## src/rtl/rc522_reg_ctrl_pkg.sv

```systemverilog
// Shared types and constants for the RC522 register-access sequencer:
// FSM states, SPI address-byte encoding and the RC522 register map used by init/poll.
package rc522_reg_ctrl_pkg;

  typedef enum logic [2:0] {
    ST_IDLE    = 3'd0,
    ST_LOAD    = 3'd1,
    ST_WAIT_HI = 3'd2,
    ST_WAIT_LO = 3'd3,
    ST_GAP     = 3'd4,
    ST_RESP    = 3'd5
  } state_e;

  localparam logic [7:0] RC522_RD_BIT    = 8'h80;
  localparam logic [7:0] RC522_ADDR_MASK = 8'h7E;

  localparam logic [5:0] TX_MODE_REG     = 6'h12;
  localparam logic [5:0] RX_MODE_REG     = 6'h13;
  localparam logic [5:0] TX_CONTROL_REG  = 6'h14;
  localparam logic [5:0] TX_ASK_REG      = 6'h15;
  localparam logic [5:0] MOD_WIDTH_REG   = 6'h24;
  localparam logic [5:0] T_MODE_REG      = 6'h2A;
  localparam logic [5:0] T_PRESCALER_REG = 6'h2B;

  // RC522 SPI address byte: bit 7 = read, bits 6:1 = register, bit 0 = 0.
  function automatic logic [7:0] rc522_addr_byte(input logic is_write, input logic [5:0] addr);
    logic [7:0] shifted;
    shifted = {1'b0, addr, 1'b0} & RC522_ADDR_MASK;
    return is_write ? shifted : (shifted | RC522_RD_BIT);
  endfunction

endpackage

```

## src/rtl/rc522_reg_ctrl_wait_timer.sv

```systemverilog
// Shared wait counter: cleared on every phase change, saturates at SAT_CYCLES,
// flags both the busy timeout and the last cycle of the inter-byte gap.
module rc522_reg_ctrl_wait_timer #(
  parameter int unsigned TW         = 28,
  parameter int unsigned SAT_CYCLES = 200_000_000,
  parameter int unsigned GAP_CYCLES = 16
) (
  input  logic CLOCK_50,
  input  logic reset,
  input  logic clear,
  input  logic count_en,
  output logic expired,
  output logic gap_done
);

  localparam logic [TW-1:0] SAT_VAL  = TW'(SAT_CYCLES);
  localparam logic [TW-1:0] GAP_LAST = (GAP_CYCLES == 0) ? '0 : TW'(GAP_CYCLES - 1);

  logic [TW-1:0] count_q;

  assign expired  = (count_q == SAT_VAL);
  assign gap_done = (count_q == GAP_LAST);

  always_ff @(posedge CLOCK_50) begin
    // NOTE: flops use non-blocking assignment so every register samples pre-edge values.
    if (reset || clear) begin
      count_q <= '0;
    end else if (count_en && !expired) begin
      count_q <= count_q + TW'(1);
    end
  end

endmodule

```

## src/rtl/rc522_reg_ctrl.sv

```systemverilog
// RC522 register access sequencer: one req/rsp transaction becomes an address byte
// and a data/dummy byte on spi_master, each guarded by a busy timeout.
module rc522_reg_ctrl
  import rc522_reg_ctrl_pkg::*;
#(
  parameter int unsigned GAP_CYCLES     = 16,
  parameter int unsigned TIMEOUT_CYCLES = 200_000_000,
  parameter int unsigned TW             = 28
) (
  input  logic       CLOCK_50,
  input  logic       reset,
  input  logic       req_valid,
  output logic       req_ready,
  input  logic       req_write,
  input  logic [5:0] req_addr,
  input  logic [7:0] req_wdata,
  output logic       rsp_valid,
  output logic [7:0] rsp_rdata,
  output logic       rsp_err,
  output logic       spi_start_n,
  output logic [7:0] spi_data_in,
  input  logic       spi_busy,
  input  logic [7:0] spi_data_out
);

  state_e     state_q, state_d;
  logic       byte_sel_q;
  logic       write_q;
  logic [7:0] wdata_q;

  logic       accept;
  logic       timeout_hit;
  logic       load_byte1;
  logic       tmr_clear, tmr_count, tmr_expired, tmr_gap_done;

  assign req_ready   = (state_q == ST_IDLE);
  assign accept      = req_valid && req_ready;
  assign rsp_valid   = (state_q == ST_RESP);
  // Start stays low for the whole WAIT_HI phase so a slow master cannot miss it.
  assign spi_start_n = (state_q != ST_WAIT_HI);

  rc522_reg_ctrl_wait_timer #(
    .TW         (TW),
    .SAT_CYCLES (TIMEOUT_CYCLES),
    .GAP_CYCLES (GAP_CYCLES)
  ) u_wait_timer (
    .CLOCK_50 (CLOCK_50),
    .reset    (reset),
    .clear    (tmr_clear),
    .count_en (tmr_count),
    .expired  (tmr_expired),
    .gap_done (tmr_gap_done)
  );

  always_comb begin
    // NOTE: every output of this block gets a default first, so no path can infer a latch.
    state_d     = state_q;
    tmr_clear   = 1'b0;
    tmr_count   = 1'b0;
    timeout_hit = 1'b0;
    load_byte1  = 1'b0;
    case (state_q)
      ST_IDLE: begin
        if (accept) state_d = ST_LOAD;
      end
      ST_LOAD: begin
        state_d   = ST_WAIT_HI;
        tmr_clear = 1'b1;
      end
      ST_WAIT_HI: begin
        if (spi_busy) begin
          state_d   = ST_WAIT_LO;
          tmr_clear = 1'b1;
        end else if (tmr_expired) begin
          state_d     = ST_RESP;
          timeout_hit = 1'b1;
        end else begin
          tmr_count = 1'b1;
        end
      end
      ST_WAIT_LO: begin
        if (!spi_busy) begin
          tmr_clear = 1'b1;
          if (byte_sel_q) begin
            state_d = ST_RESP;
          end else if (GAP_CYCLES == 0) begin
            state_d    = ST_LOAD;
            load_byte1 = 1'b1;
          end else begin
            state_d = ST_GAP;
          end
        end else if (tmr_expired) begin
          state_d     = ST_RESP;
          timeout_hit = 1'b1;
        end else begin
          tmr_count = 1'b1;
        end
      end
      ST_GAP: begin
        if (tmr_gap_done) begin
          state_d    = ST_LOAD;
          load_byte1 = 1'b1;
        end else begin
          tmr_count = 1'b1;
        end
      end
      ST_RESP: begin
        state_d = ST_IDLE;
      end
      default: begin
        state_d = ST_IDLE;
      end
    endcase
  end

  always_ff @(posedge CLOCK_50) begin
    if (reset) begin
      state_q     <= ST_IDLE;
      byte_sel_q  <= 1'b0;
      write_q     <= 1'b0;
      wdata_q     <= 8'h00;
      spi_data_in <= 8'h00;
      rsp_rdata   <= 8'h00;
      rsp_err     <= 1'b0;
    end else begin
      state_q <= state_d;
      if (accept) begin
        write_q     <= req_write;
        wdata_q     <= req_wdata;
        byte_sel_q  <= 1'b0;
        spi_data_in <= rc522_addr_byte(req_write, req_addr);
      end
      if (load_byte1) begin
        byte_sel_q  <= 1'b1;
        spi_data_in <= write_q ? wdata_q : 8'h00;
      end
      // Response fields update as RESP is entered and hold until the next response.
      if (state_d == ST_RESP) begin
        rsp_err   <= timeout_hit;
        rsp_rdata <= (!timeout_hit && byte_sel_q && !write_q) ? spi_data_out : 8'h00;
      end
    end
  end

endmodule

```

## config.mk

```make
export PLATFORM = asap7
export DESIGN_NAME = rc522_reg_ctrl
export DESIGN_NICKNAME = d
export VERILOG_FILES = /design/src/rtl/rc522_reg_ctrl_pkg.sv /design/src/rtl/rc522_reg_ctrl_wait_timer.sv /design/src/rtl/rc522_reg_ctrl.sv
export SDC_FILE = /design/constraint.sdc
export NUM_CORES = 1
export LEC_CHECK = 0
export ABC_AREA = 1
export BUFFER_PORTS_ARGS = -buffer_cell BUFx3_ASAP7_75t_R
export CORE_MARGIN = 3
export CORE_UTILIZATION = 60
export CORNER = TC
export DETAILED_ROUTE_END_ITERATION = 16
export HOLD_SLACK_MARGIN = 2.0
export PLACE_DENSITY = 0.83
export SYNTH_ARGS = -nofsm -noshare
export SYNTH_HDL_FRONTEND = slang
export SYNTH_HIERARCHICAL = 1
export SYNTH_MINIMUM_KEEP_SIZE = 0
export SYNTH_SLANG_ARGS = --single-unit
```

## constraint.sdc

```tcl
# times in ps, capacitances in fF
create_clock -name CLOCK_50 -period 570 [get_ports CLOCK_50]
set_input_delay 114 -clock CLOCK_50 [delete_from_list [all_inputs] [get_ports CLOCK_50]]
set_output_delay 114 -clock CLOCK_50 [all_outputs]
set_load 2 [all_outputs]
```

# --- Yosys cells after proc, flatten, opt, wreduce, memory -nomap -nowiden ---
# Cells that the tools add are included.
word_totals:
  input_bits: 27
  out_inout_bits: 20
  elab_cells: 56
  ff_bits: 58
classes:
  n_eq_ne: 9
  mux: 28
  n_addsub: 1
  reduce_logical: 10
ops:
  columns: ["operator", "count"]
  rows:
  - ["$mux W8", 5]
  - ["$add A28 B1 Y28 const B", 1]
  - ["$eq A28 B28 Y1 const B", 1]
  - ["$eq A28 B4 Y1 const B", 1]
  - ["$mux W3", 5]
  - ["$pmux W3 S5", 1]
  - ["$mux W1", 14]
  - ["$eq A3 B3 Y1 const B", 3]
  - ["$eq A3 B2 Y1 const B", 2]
  - ["$pmux W1 S3", 2]
  - ["$logic_and A1 B1 Y1", 4]
  - ["$eq A3 B1 Y1 const B", 1]
  - ["$logic_not A1 Y1", 3]
  - ["$logic_not A3 Y1", 1]
  - ["$ne A3 B2 Y1 const B", 1]
  - ["$pmux W1 S2", 1]
  - ["$reduce_bool A2 Y1", 1]
  - ["$logic_or A1 B1 Y1", 1]

# --- Longest topological paths before layout ---
# Gate-level depths: netlist of run 1.
logic_depth:
  depth_word: 8
  mapped_depth: 20
  ltp_nobuf: 17

# --- By module ---
# The synthesis of run 1 kept the hierarchy.
modules_own_cells:
  columns: ["module", "seq_area_each_um2", "area_per_inst_um2", "instances", "cells_each"]
  rows:
  - ["rc522_reg_ctrl_wait_timer", 8.165, 35.196, 1, 308]
  - ["rc522_reg_ctrl", 8.748, 24.305, 1, 199]

# --- Worst setup path after synthesis of run 1 ---
# OpenSTA, ideal clock, no wires.
synth_timing:
  path_type: "register to register"
  start: "register u_wait_timer.count_q[16]"
  end: "register u_wait_timer.count_q[19]"
  n_path_buf: 2
  setup_slack_ps: 121.2
  arrival_time_ps: 427.3
  setup_time_ps: 21.5
  t_required_ps: 548.5
  synth_period_minus_slack_ps: 448.8
  path_stages_with_launch: 19
  cell_sequence: "DFFHQNx1 -> NOR2x1 -> NAND2x2 -> INVx1 -> NAND2x1 -> NOR2x1 -> NAND2x1 -> INVx1 -> INVx1 -> NAND2x1 -> INVx1 -> AOI22x1 -> NAND2x1 -> BUFx2 -> INVx1 -> AOI21x1 -> BUFx3 -> OAI21x1 -> AOI21x1"
synth_between:
  elab_chain_len: 5
  elab_cells_between_ends: 10
  classes_between: "add/sub: 1; eq/ne: 2; mux: 5; reduce/logical: 2"
synth_lines:
  columns: ["item", "line", "rtl"]
  rows:
  - ["start, declared", "rc522_reg_ctrl_wait_timer.sv:19", "logic [TW-1:0] count_q;"]
  - ["start signal, assigned", "rc522_reg_ctrl_wait_timer.sv:29", "count_q <= count_q + TW'(1);"]
  - ["$eq A28 B28 Y1 (*)", "rc522_reg_ctrl_wait_timer.sv:21", "assign expired = (count_q == SAT_VAL);"]
  - ["via tmr_expired", "rc522_reg_ctrl.sv:34", "logic tmr_clear, tmr_count, tmr_expired, tmr_gap_done;"]
  - ["$mux W1 (*)", "rc522_reg_ctrl.sv:74, rc522_reg_ctrl.sv:92", null]
  - ["$mux W1 (on tied branches)", "rc522_reg_ctrl.sv:82, rc522_reg_ctrl.sv:71", null]
  - ["$pmux W1 S3 (*)", "rc522_reg_ctrl.sv:62", "case (state_q)"]
  - ["via tmr_count", "rc522_reg_ctrl.sv:34", null]
  - ["$logic_and A1 B1 Y1 (*)", "rc522_reg_ctrl_wait_timer.sv:28", "end else if (count_en && !expired) begin"]
# The timed path passes the listed nets; every way through them passes the cells marked *.
# A chain may end at the register's enable or synchronous reset.

# --- Worst setup path after layout of run 1 ---
layout_timing:
  start: "register u_wait_timer.count_q[17]"
  end: "register u_wait_timer.count_q[26]"
# Same word-level chain as after synthesis.

==> out/qor.yml, run 1 <==
rows: 35
grt_pass1_vias: 3842
gp_congestion: 0.536
finalCriticalPeriod_ps: 533
synth_cell_types: 29
syn_area_um2: 59.5
slowest_stage: "DFFHQNx1"
synth-seq-cells: 58
syn_to_final_growth_pct: 9.90
wl_m4_um: 76
grt_max_degree: 31
synth_fp_nets: 534
vias: 4126
wl_per_cell_um: 1.85
critPathMaxFanout: 30
worst_setup_path_end_kind: "flop"
clock_skew_ps: 6.02
clock_sinks: 58
routed_wl_mm: 1.15
syn_inst: 507
critPathMaxStageDelay_ps: 78
postLayoutCoreUtil_pct: 70.0
crit_top_cell: "INVx1"
insertion_delay_ps: 64
worstPathArrival_ps: 581
powerDensity_nw_per_um2: 4070
crit_chain: "NOR2x1 -> NAND2x2 -> INVx1 -> NAND2x1 -> NOR2x1 -> NAND2x1 -> INVx1 -> INVx1 -> NAND2x1 -> INVx1 -> AOI22x1 -> NAND2x1 -> INVx1 -> AOI21x1 -> BUFx3 -> OAI21x1 -> AOI21x1"
numCtsBuffers: 9
dp_hpwl_um: 895
rsz0062_at_grt: "no"
core_um2: 93.4
multi_input_area_um2: 37.1
start_util_pct: 63.7
drt.antenna.violating_nets: 0
slew_violations: 0
ios: 47
cts_htree_levels: 3
ff_latch_area_um2: 16.9
die_h_um: 16.0
yosys.area.top_type_share_pct: 28.4
nFillCells: 537
synthTopCellsByArea: "DFFHQNx1 28%, NAND2x1 14%, AOI21x1 12%"
drive_gt1_share_pct: 21.2
first_pass_iters: 4
drt-initial-drc-count: 65
slew_headroom_pct: 43.8
max_freq_mhz: 1870
hp-class: "reg2reg"
finalNonFillerCells: 621
cts_buffer_depth: 2
synth.largest_area_cell: "DFFHQNx1"
root_buffer: "BUFx2"
wl_m2_um: 473
io_buffer_count: 46
layout.cells.most_common: "NAND2x1"
drc: 0
finalHoldViolCount: 0
fin_setup_tns_ps: 0
crit_buf_inv: 6
ir_worst_vdd_v: 0.00288
diodes: 0
setup_viol: 0
ys_seq_area_share_pct: 28.4
cts-hold-fix-buffers: 0
post-cts-setup-buffers: 0
ctsResizeCount: 0
m3_wirelength_um: 560
clk_pin_slew_ps: 36
yosys_warnings: 33
tightest_slew_ps: 180
die_area_um2: 255
mostFrequentLayoutCells: "98 x NAND2x1, 71 x INVx1, 59 x NOR2x1, 59 x AOI21x1, 58 x DFFHQNx1"
leakage_nw: 55.6
fin_crit_sh_pct: 93.6
crit_path_start_kind: "flop"
grt_pass1_wl_mm: 1.83
grt_usage_pct: 5.51
critPathKind: "reg2reg"
status: "finished, final reports clean"
synth_area_per_cell_um2: 0.117
via_per_inst: 6.64
fin_nets: 573
critPathRequiredTime_ps: 617
tritoncts: "done"
grt_overflow: 0
cp_top_family: "simple AND/OR/NAND/NOR gates"
die_w_um: 16.0
dp.cells: 605
drv_cap: 0
[stage by stage]
stage,hold WS (ps),power (mW),setup WS (ps),cell area [um2]
2_1_floorplan,64.5,0.175,121,59.5
4_1_cts,63.9,0.267,40.4,65.4
3_3_place_gp,63.0,0.181,67.0,63.8
3_5_place_dp,64.7,0.182,54.4,63.8
5_1_grt,66.5,0.274,12.5,65.4
6_report,63.0,0.266,36.6,65.4
[registers in the layout, indices dropped and copies added (netlist names)]
register	flops
u_wait_timer/count_q	28
rsp_rdata	8
spi_data_in	8
wdata_q	8
state_q	3
byte_sel_q	1
rsp_err	1
write_q	1
[synthesized netlist by cell type]
master	count
DFFHQNx1	58
XNOR2x2	2
OAI21x1	22
AOI21x1	59
AND3x1	5
BUFx3	6
OA21x2	2
AND4x1	11
OR3x1	9
NOR2x1	59
NAND2x1	98
AOI22x1	7
INVx1	71
XOR2x1	1
BUFx4f	3
NOR3x1	16
NAND3x1	4
AND2x2	12
NOR2x2	6
AO21x1	13
OA211x2	9
XOR2x2	10
BUFx6f	4
INVx3	2
OR2x2	1
NAND2x2	5
AND5x1	1
BUFx2	9
INVx2	2
[final timing paths]
check / to / slack [ps] / start / cells after the start
hold / removal: rsp_rdata[2] / 63 / rsp_rdata[2] / 3
setup reg to reg: u_wait_timer/count_q[26] / 37 / u_wait_timer/count_q[17] / 17
setup / recovery: u_wait_timer/count_q[26] / 37 / u_wait_timer/count_q[17] / 17
hold reg to reg: rsp_rdata[2] / 63 / rsp_rdata[2] / 3
[power breakdown]
part	internal, mW	leakage (nW)	total, mW	switching, mW
sequential	0.126	12.8	0.130	0.00418
combinational	0.0164	40.9	0.0462	0.0297
clock	0.0392	1.88	0.0897	0.0505
[cell type report]
type / instances / area share [%]
clock buffer: 11 / 1.78
clock inverter: 5 / 0.647
inverter: 75 / 5.15
multi-input combinational: 352 / 56.7
sequential: 58 / 25.9
tap: 70 / 3.12
timing repair buffer: 50 / 6.69
[worst min-delay path: stages, from the launching register on]
cell and delay [ps]:
DFFHQNx1 53, INVx1 11, OAI21x1 9, AOI21x1 9
[kinds of logic (layout without fill, tap and decap cells)]
logic type | Yosys count | count (layout) | synth area share [%]
DFF | 58 | 58 | 28.4
and+or+nand+nor | 227 | 227 | 37.2
AOI/OAI and AO/OA | 112 | 112 | 21.6
buffers and inverters | 97 | 141 | 9.21
xor gates and xnor gates | 13 | 13 | 3.53
[layer usage]
layer,up-vias,part of all wire (%),GRT usage (%)
M6,0,0,0
M4,33,6.6,1.25
M1,1690,-,-
M7,-,0,0
M5,0,3.3,1.65
M3,184,49,11.1
M2,2219,41,12.5
Power figures use the tool's default switching activity.
==> run 2, diff against run 1 <==
CORE_ASPECT_RATIO = 1.25   (was default)
==> out/qor.yml, run 2 (synthesized netlist as in run 1, its figures left out) <==
r2r_setup_slack_ps: 71  # +34 ps
fin_nets: 573  # unchanged
hp-class: "reg2reg"
diodes: 0  # unchanged
finalCriticalPeriod_ps: 499  # -34.2 ps
fin_setup_tns_ps: 0  # unchanged
crit_path_start_kind: "flop"
drt-initial-drc-count: 65  # unchanged
grt_pass1_vias: 3947  # +2.7%
cts-hold-fix-buffers: 0  # unchanged
setup_viol: 0  # unchanged
status: "finished, final reports clean"
largest_reg_flops: 28  # unchanged
fin_ws_ps: 70.9  # +34.2 ps
first_pass_iters: 3  # -1
grtUsagem3_pct: 11.7  # +0.65 points
die_w_um: 14.9  # -6.6%
clk_pin_slew_ps: 22  # -14 ps
cts_htree_levels: 3  # unchanged
clock_sinks: 58  # unchanged
grt_overflow: 0  # unchanged
die_area_um2: 255  # +0.29%
mostFrequentLayoutCells: "98 x NAND2x1, 71 x INVx1, 59 x NOR2x1, 59 x AOI21x1, 58 x DFFHQNx1"
grt_max_degree: 29  # -6.5%
post-cts-setup-buffers: 0  # unchanged
grt_usage_pct: 5.58  # +0.073 points
io_buffer_count: 46  # unchanged
pwr-share-seq_pct: 48.4  # -0.5 points
drv_cap: 0  # unchanged
netSwitchingPower_uw: 79.0  # -6.4%
fin_crit_sh_pct: 87.6  # -6.0 points
p_int_uw: 191  # +5.2%
critPathKind: "reg2reg"
drc: 0  # unchanged
dpl_cell_area_um2: 64.1  # +0.46%
gp_congestion: 0.535  # about the same
worstPathArrival_ps: 544  # -37 ps
routed_wl_mm: 1.16  # +1.4%
fin_area_um2: 65.7  # +0.49%
syn_to_final_growth_pct: 10.4
numCtsBuffers: 9  # unchanged
grtUsagem2_pct: 11.8  # -0.72 points
ff2ff_path_depth: 17  # unchanged
clkPwrFrac_pct: 34.3  # +0.6 points
core_um2: 95.6  # +2.4%
wl_per_cell_um: 1.85  # about the same
ios: 47  # unchanged
pre_cts_ws_ps: 85.0  # +30.7 ps
timing.critical_path.from: "u_wait_timer/count_q[16]"
ctsResizeCount: 0  # unchanged
drive_gt1_share_pct: 21.1  # -0.14 points
rr_endpoint: "u_wait_timer/count_q[18]"
insertion_delay_ps: 62  # -2 ps
netSwitchingFraction_pct: 29.3  # -2.5 points
start_util_pct: 62.2  # -1.5 points
vias: 4062  # -1.6%
crit_path_end: "u_wait_timer/count_q[18]"
worst_setup_path_end_kind: "flop"
cts_buffer_depth: 2  # unchanged
max_freq_mhz: 2000  # +6.9%
critPathMaxFanout: 10  # -67%
postLayoutCoreUtil_pct: 68.7  # -1.3 points
finalHoldViolCount: 0  # unchanged
power.total_uw: 270  # +1.5%
tritoncts: "done"
tightest_slew_ps: 183  # +2.93 ps
powerDensity_nw_per_um2: 4110  # +1.0%
dp.cells: 615  # +1.7%
dp_hpwl_um: 930  # +3.9%
ir_worst_vdd_v: 0.00159  # -45%
regMostFlops: "u_wait_timer/count_q"
finalNonFillerCells: 630  # +1.4%
slew_violations: 0  # unchanged
use_m4_pct: 1.36  # +0.11 points
critPathRequiredTime_ps: 615  # -3 ps
die_h_um: 17.1  # +7.4%
drt.antenna.violating_nets: 0  # unchanged
slew_headroom_pct: 42.8  # -0.91 points
layout.cells.most_common: "NAND2x1"
via_per_inst: 6.45  # -3.0%
leakage_nw: 55.6  # about the same
fin_hold_ws_ps: 63.3  # +0.294 ps
nFillCells: 533  # -0.74%
grt_pass1_wl_mm: 1.90  # +4.0%
root_buffer: "BUFx4"
combPwrFrac_pct: 17.3  # about the same
top_usage_layer: "M2"
rows: 40  # +14%
clock_skew_ps: 4.36  # -1.67 ps
rsz0062_at_grt: "no"
r2r-start: "u_wait_timer/count_q[16]"
-- run 2: cell count changes in the layout (fill, tap and decap cells not counted), sizes merged --
cell / before / now
INV: 80 / 76
BUF: 61 / 64
-- run 2: critical path, stage by stage, from the launching register on --
cell and delay, ps:
DFFHQNx1 74, NOR2x1 37, NAND2x2 27, INVx1 13, NAND2x1 14, NOR2x1 17, NAND2x1 35, INVx1 27
INVx1 22, NAND2x1 17, INVx1 15, AOI22x1 16, NAND2x1 39, INVx1 19, AOI21x1 28, BUFx3 41
OAI21x1 19, AOI21x1 14
-- run 2: power by group through the flow --
stage          Combinational, mW  Sequential (mW)  Clock (mW)
6_report                  0.0467            0.131      0.0925
5_1_grt                   0.0492            0.131      0.0975
3_3_place_gp              0.0465            0.136           0
2_1_floorplan             0.0413            0.134           0
3_5_place_dp              0.0471            0.136           0
4_1_cts                   0.0472            0.131      0.0928
-- run 2: layer usage --
layer,wire length (um),share of wire [%]
M4,63,5.4
M7,0,0
M5,40,3.4
M6,0,0
M2,460,40
M3,599,51
-- run 2: worst min path at each step --
stage / endpoint / slack, ps / from / cells past startpoint
6_report: rsp_rdata[7] / 63 / rsp_rdata[7] / 3
3_3_place_gp: rsp_rdata[7] / 63 / rsp_rdata[7] / 3
4_1_cts: rsp_rdata[7] / 64 / rsp_rdata[7] / 3
3_5_place_dp: rsp_rdata[7] / 64 / rsp_rdata[7] / 3
2_1_floorplan: spi_data_in[7] / 65 / spi_data_in[7] / 2
5_1_grt: rsp_rdata[6] / 67 / rsp_rdata[6] / 3
-- run 2: cell type report --
| cell class | count | area, um2 | area share (%) |
|---|---|---|---|
| multi-input cells | 352 | 37.1 | 56.5 |
| flip-flops and latches | 58 | 16.9 | 25.7 |
| repair buffers | 50 | 4.37 | 6.66 |
| inverters | 75 | 3.37 | 5.13 |
| well taps | 80 | 2.33 | 3.55 |
| clock buffers | 14 | 1.55 | 2.35 |
| clock inverters | 1 | 0.0729 | 0.111 |
==> run 3, diff against run 2 <==
CORE_MARGIN = default   (was 3)
==> out/qor.yml, run 3 (synthesized netlist as in run 1, its figures left out) <==
status: "finished, final reports clean"
r2r-start: "u_wait_timer/count_q[17]"
tightest_slew_ps: 176  # -6.74 ps
ff_latch_area_um2: 16.9  # unchanged
hold_depth: 3  # unchanged
critPathKind: "reg2reg"
layout.cells.most_common: "NAND2x1"
finalHoldViolCount: 0  # unchanged
diodes: 0  # unchanged
wl_per_cell_um: 1.69  # -8.6%
rows: 40  # unchanged
powerDensity_nw_per_um2: 4620  # +12%
ios: 47  # unchanged
gp_congestion: 0.533  # -0.47%
drc: 0  # unchanged
root_buffer: "BUFx4"
drt-initial-drc-count: 70  # +7.7%
drive_gt1_share_pct: 20.9  # -0.14 points
dp_hpwl_um: 792  # -15%
setup_viol: 0  # unchanged
pre_cts_ws_ps: 87.0  # +1.95 ps
die_area_um2: 143  # -44%
crit_path_start_kind: "flop"
vias: 4104  # +1.0%
fin_ws_ps: 70.4  # -0.495 ps
start_util_pct: 62.2  # unchanged
ctsResizeCount: 0  # unchanged
syn_to_final_growth_pct: 11.6
largest_reg_flops: 28  # unchanged
grt_pass1_vias: 3975  # +0.71%
cts-hold-fix-buffers: 0  # unchanged
fin_crit_sh_pct: 87.7  # about the same
clock_skew_ps: 3.88  # -0.480 ps
grt_overflow: 0  # unchanged
worst_setup_path_end_kind: "flop"
slew_violations: 0  # unchanged
cts_htree_levels: 3  # unchanged
clock_sinks: 58  # unchanged
io_buffer_count: 46  # unchanged
finalCriticalPeriod_ps: 500  # +0.495 ps
worstPathArrival_ps: 546  # +2 ps
slew_headroom_pct: 44.9  # +2.1 points
regMostFlops: "u_wait_timer/count_q"
mostFrequentLayoutCells: "98 x NAND2x1, 71 x INVx1, 59 x NOR2x1, 59 x AOI21x1, 58 x DFFHQNx1"
clk_pin_slew_ps: 22  # about the same
drt.antenna.violating_nets: 0  # unchanged
numCtsBuffers: 9  # unchanged
tritoncts: "done"
hp-class: "reg2reg"
fin_nets: 571  # -0.35%
insertion_delay_ps: 62  # about the same
grt_pass1_wl_mm: 1.79  # -5.9%
via_per_inst: 6.52  # +1.2%
max_freq_mhz: 2000  # about the same
post-cts-setup-buffers: 0  # unchanged
cts_buffer_depth: 2  # unchanged
critPathMaxFanout: 30  # +20
grt_max_degree: 31  # +6.9%
ir_worst_vdd_v: 0.00204  # +28%
core_um2: 95.6  # unchanged
drv_cap: 0  # unchanged
rsz0062_at_grt: "no"
routed_wl_mm: 1.06  # -8.8%
grt_usage_pct: 9.39  # +3.8 points
timing.critical_path.from: "u_wait_timer/count_q[17]"
die_h_um: 13.1  # -23%
ff2ff_path_depth: 17  # unchanged
critPathRequiredTime_ps: 616  # about the same
die_w_um: 10.9  # -27%
min_from: "rsp_rdata[6]"
nFillCells: 522  # -2.1%
multi_input_area_um2: 37.1  # unchanged
leakage_nw: 56.8  # +2.3%
fin_setup_tns_ps: 0  # unchanged
first_pass_iters: 4  # +1
## run 3: cell count changes in the layout (fill, tap and decap cells not counted), sizes merged
cell | previous run | this run
BUF | 64 | 61
INV | 76 | 78
## run 3: area by class of cell
type                            instances  share of cell area (%)
Clock inverter                          3                   0.373
Tap cell                               80                    3.51
Timing Repair Buffer                   48                    6.41
Clock buffer                           13                    3.31
Inverter                               75                    5.07
Sequential cell                        58                    25.5
Multi-Input combinational cell        352                    55.9
## run 3: report_power, final
part           total [mW]  switching, mW  internal [mW]
clock network       0.130         0.0498         0.0801
logic              0.0464         0.0298         0.0166
registers           0.131        0.00428          0.126
total               0.307         0.0839          0.223
## run 3: critical path, stage by stage (launching register included)
cell and delay [ps]:
DFFHQNx1 75, NOR2x1 35, NAND2x2 26, INVx1 13
NAND2x1 14, NOR2x1 17, NAND2x1 35, INVx1 26
INVx1 21, NAND2x1 17, INVx1 15, AOI22x1 16
NAND2x1 38, INVx1 20, AOI21x1 25, BUFx6f 46
OAI21x1 22, AOI21x1 14
## run 3: layer usage
metal	GRT usage [%]	routed length [um]	part of all wire [%]
M2	19.6	416	39
M3	20.4	555	52
M4	2.19	58	5.5
M5	3.15	32	3.0
M6	0	0	0
M7	0	0	0
## run 3: final timing paths
check / slack, ps / end
hold / removal: 64 / rsp_rdata[6]
setup reg to reg: 70 / u_wait_timer/count_q[24]
setup / recovery: 70 / u_wait_timer/count_q[24]
hold reg to reg: 64 / rsp_rdata[6]
## run 3: metrics by stage
stage | util (%) | instances | hold slack [ps] | instance area (um2) | power (mW)
after floorplan | - | 507 | 64.5 | 59.5 | 0.175
after global placement | 66.9 | 613 | 63.3 | 64.0 | 0.181
after detailed placement | 66.9 | 613 | 64.1 | 64.0 | 0.182
after CTS | 69.5 | 629 | 64.1 | 66.4 | 0.309
after global routing | 69.5 | 629 | 66.0 | 66.4 | 0.315
final | 69.5 | 629 | 63.5 | 66.4 | 0.307
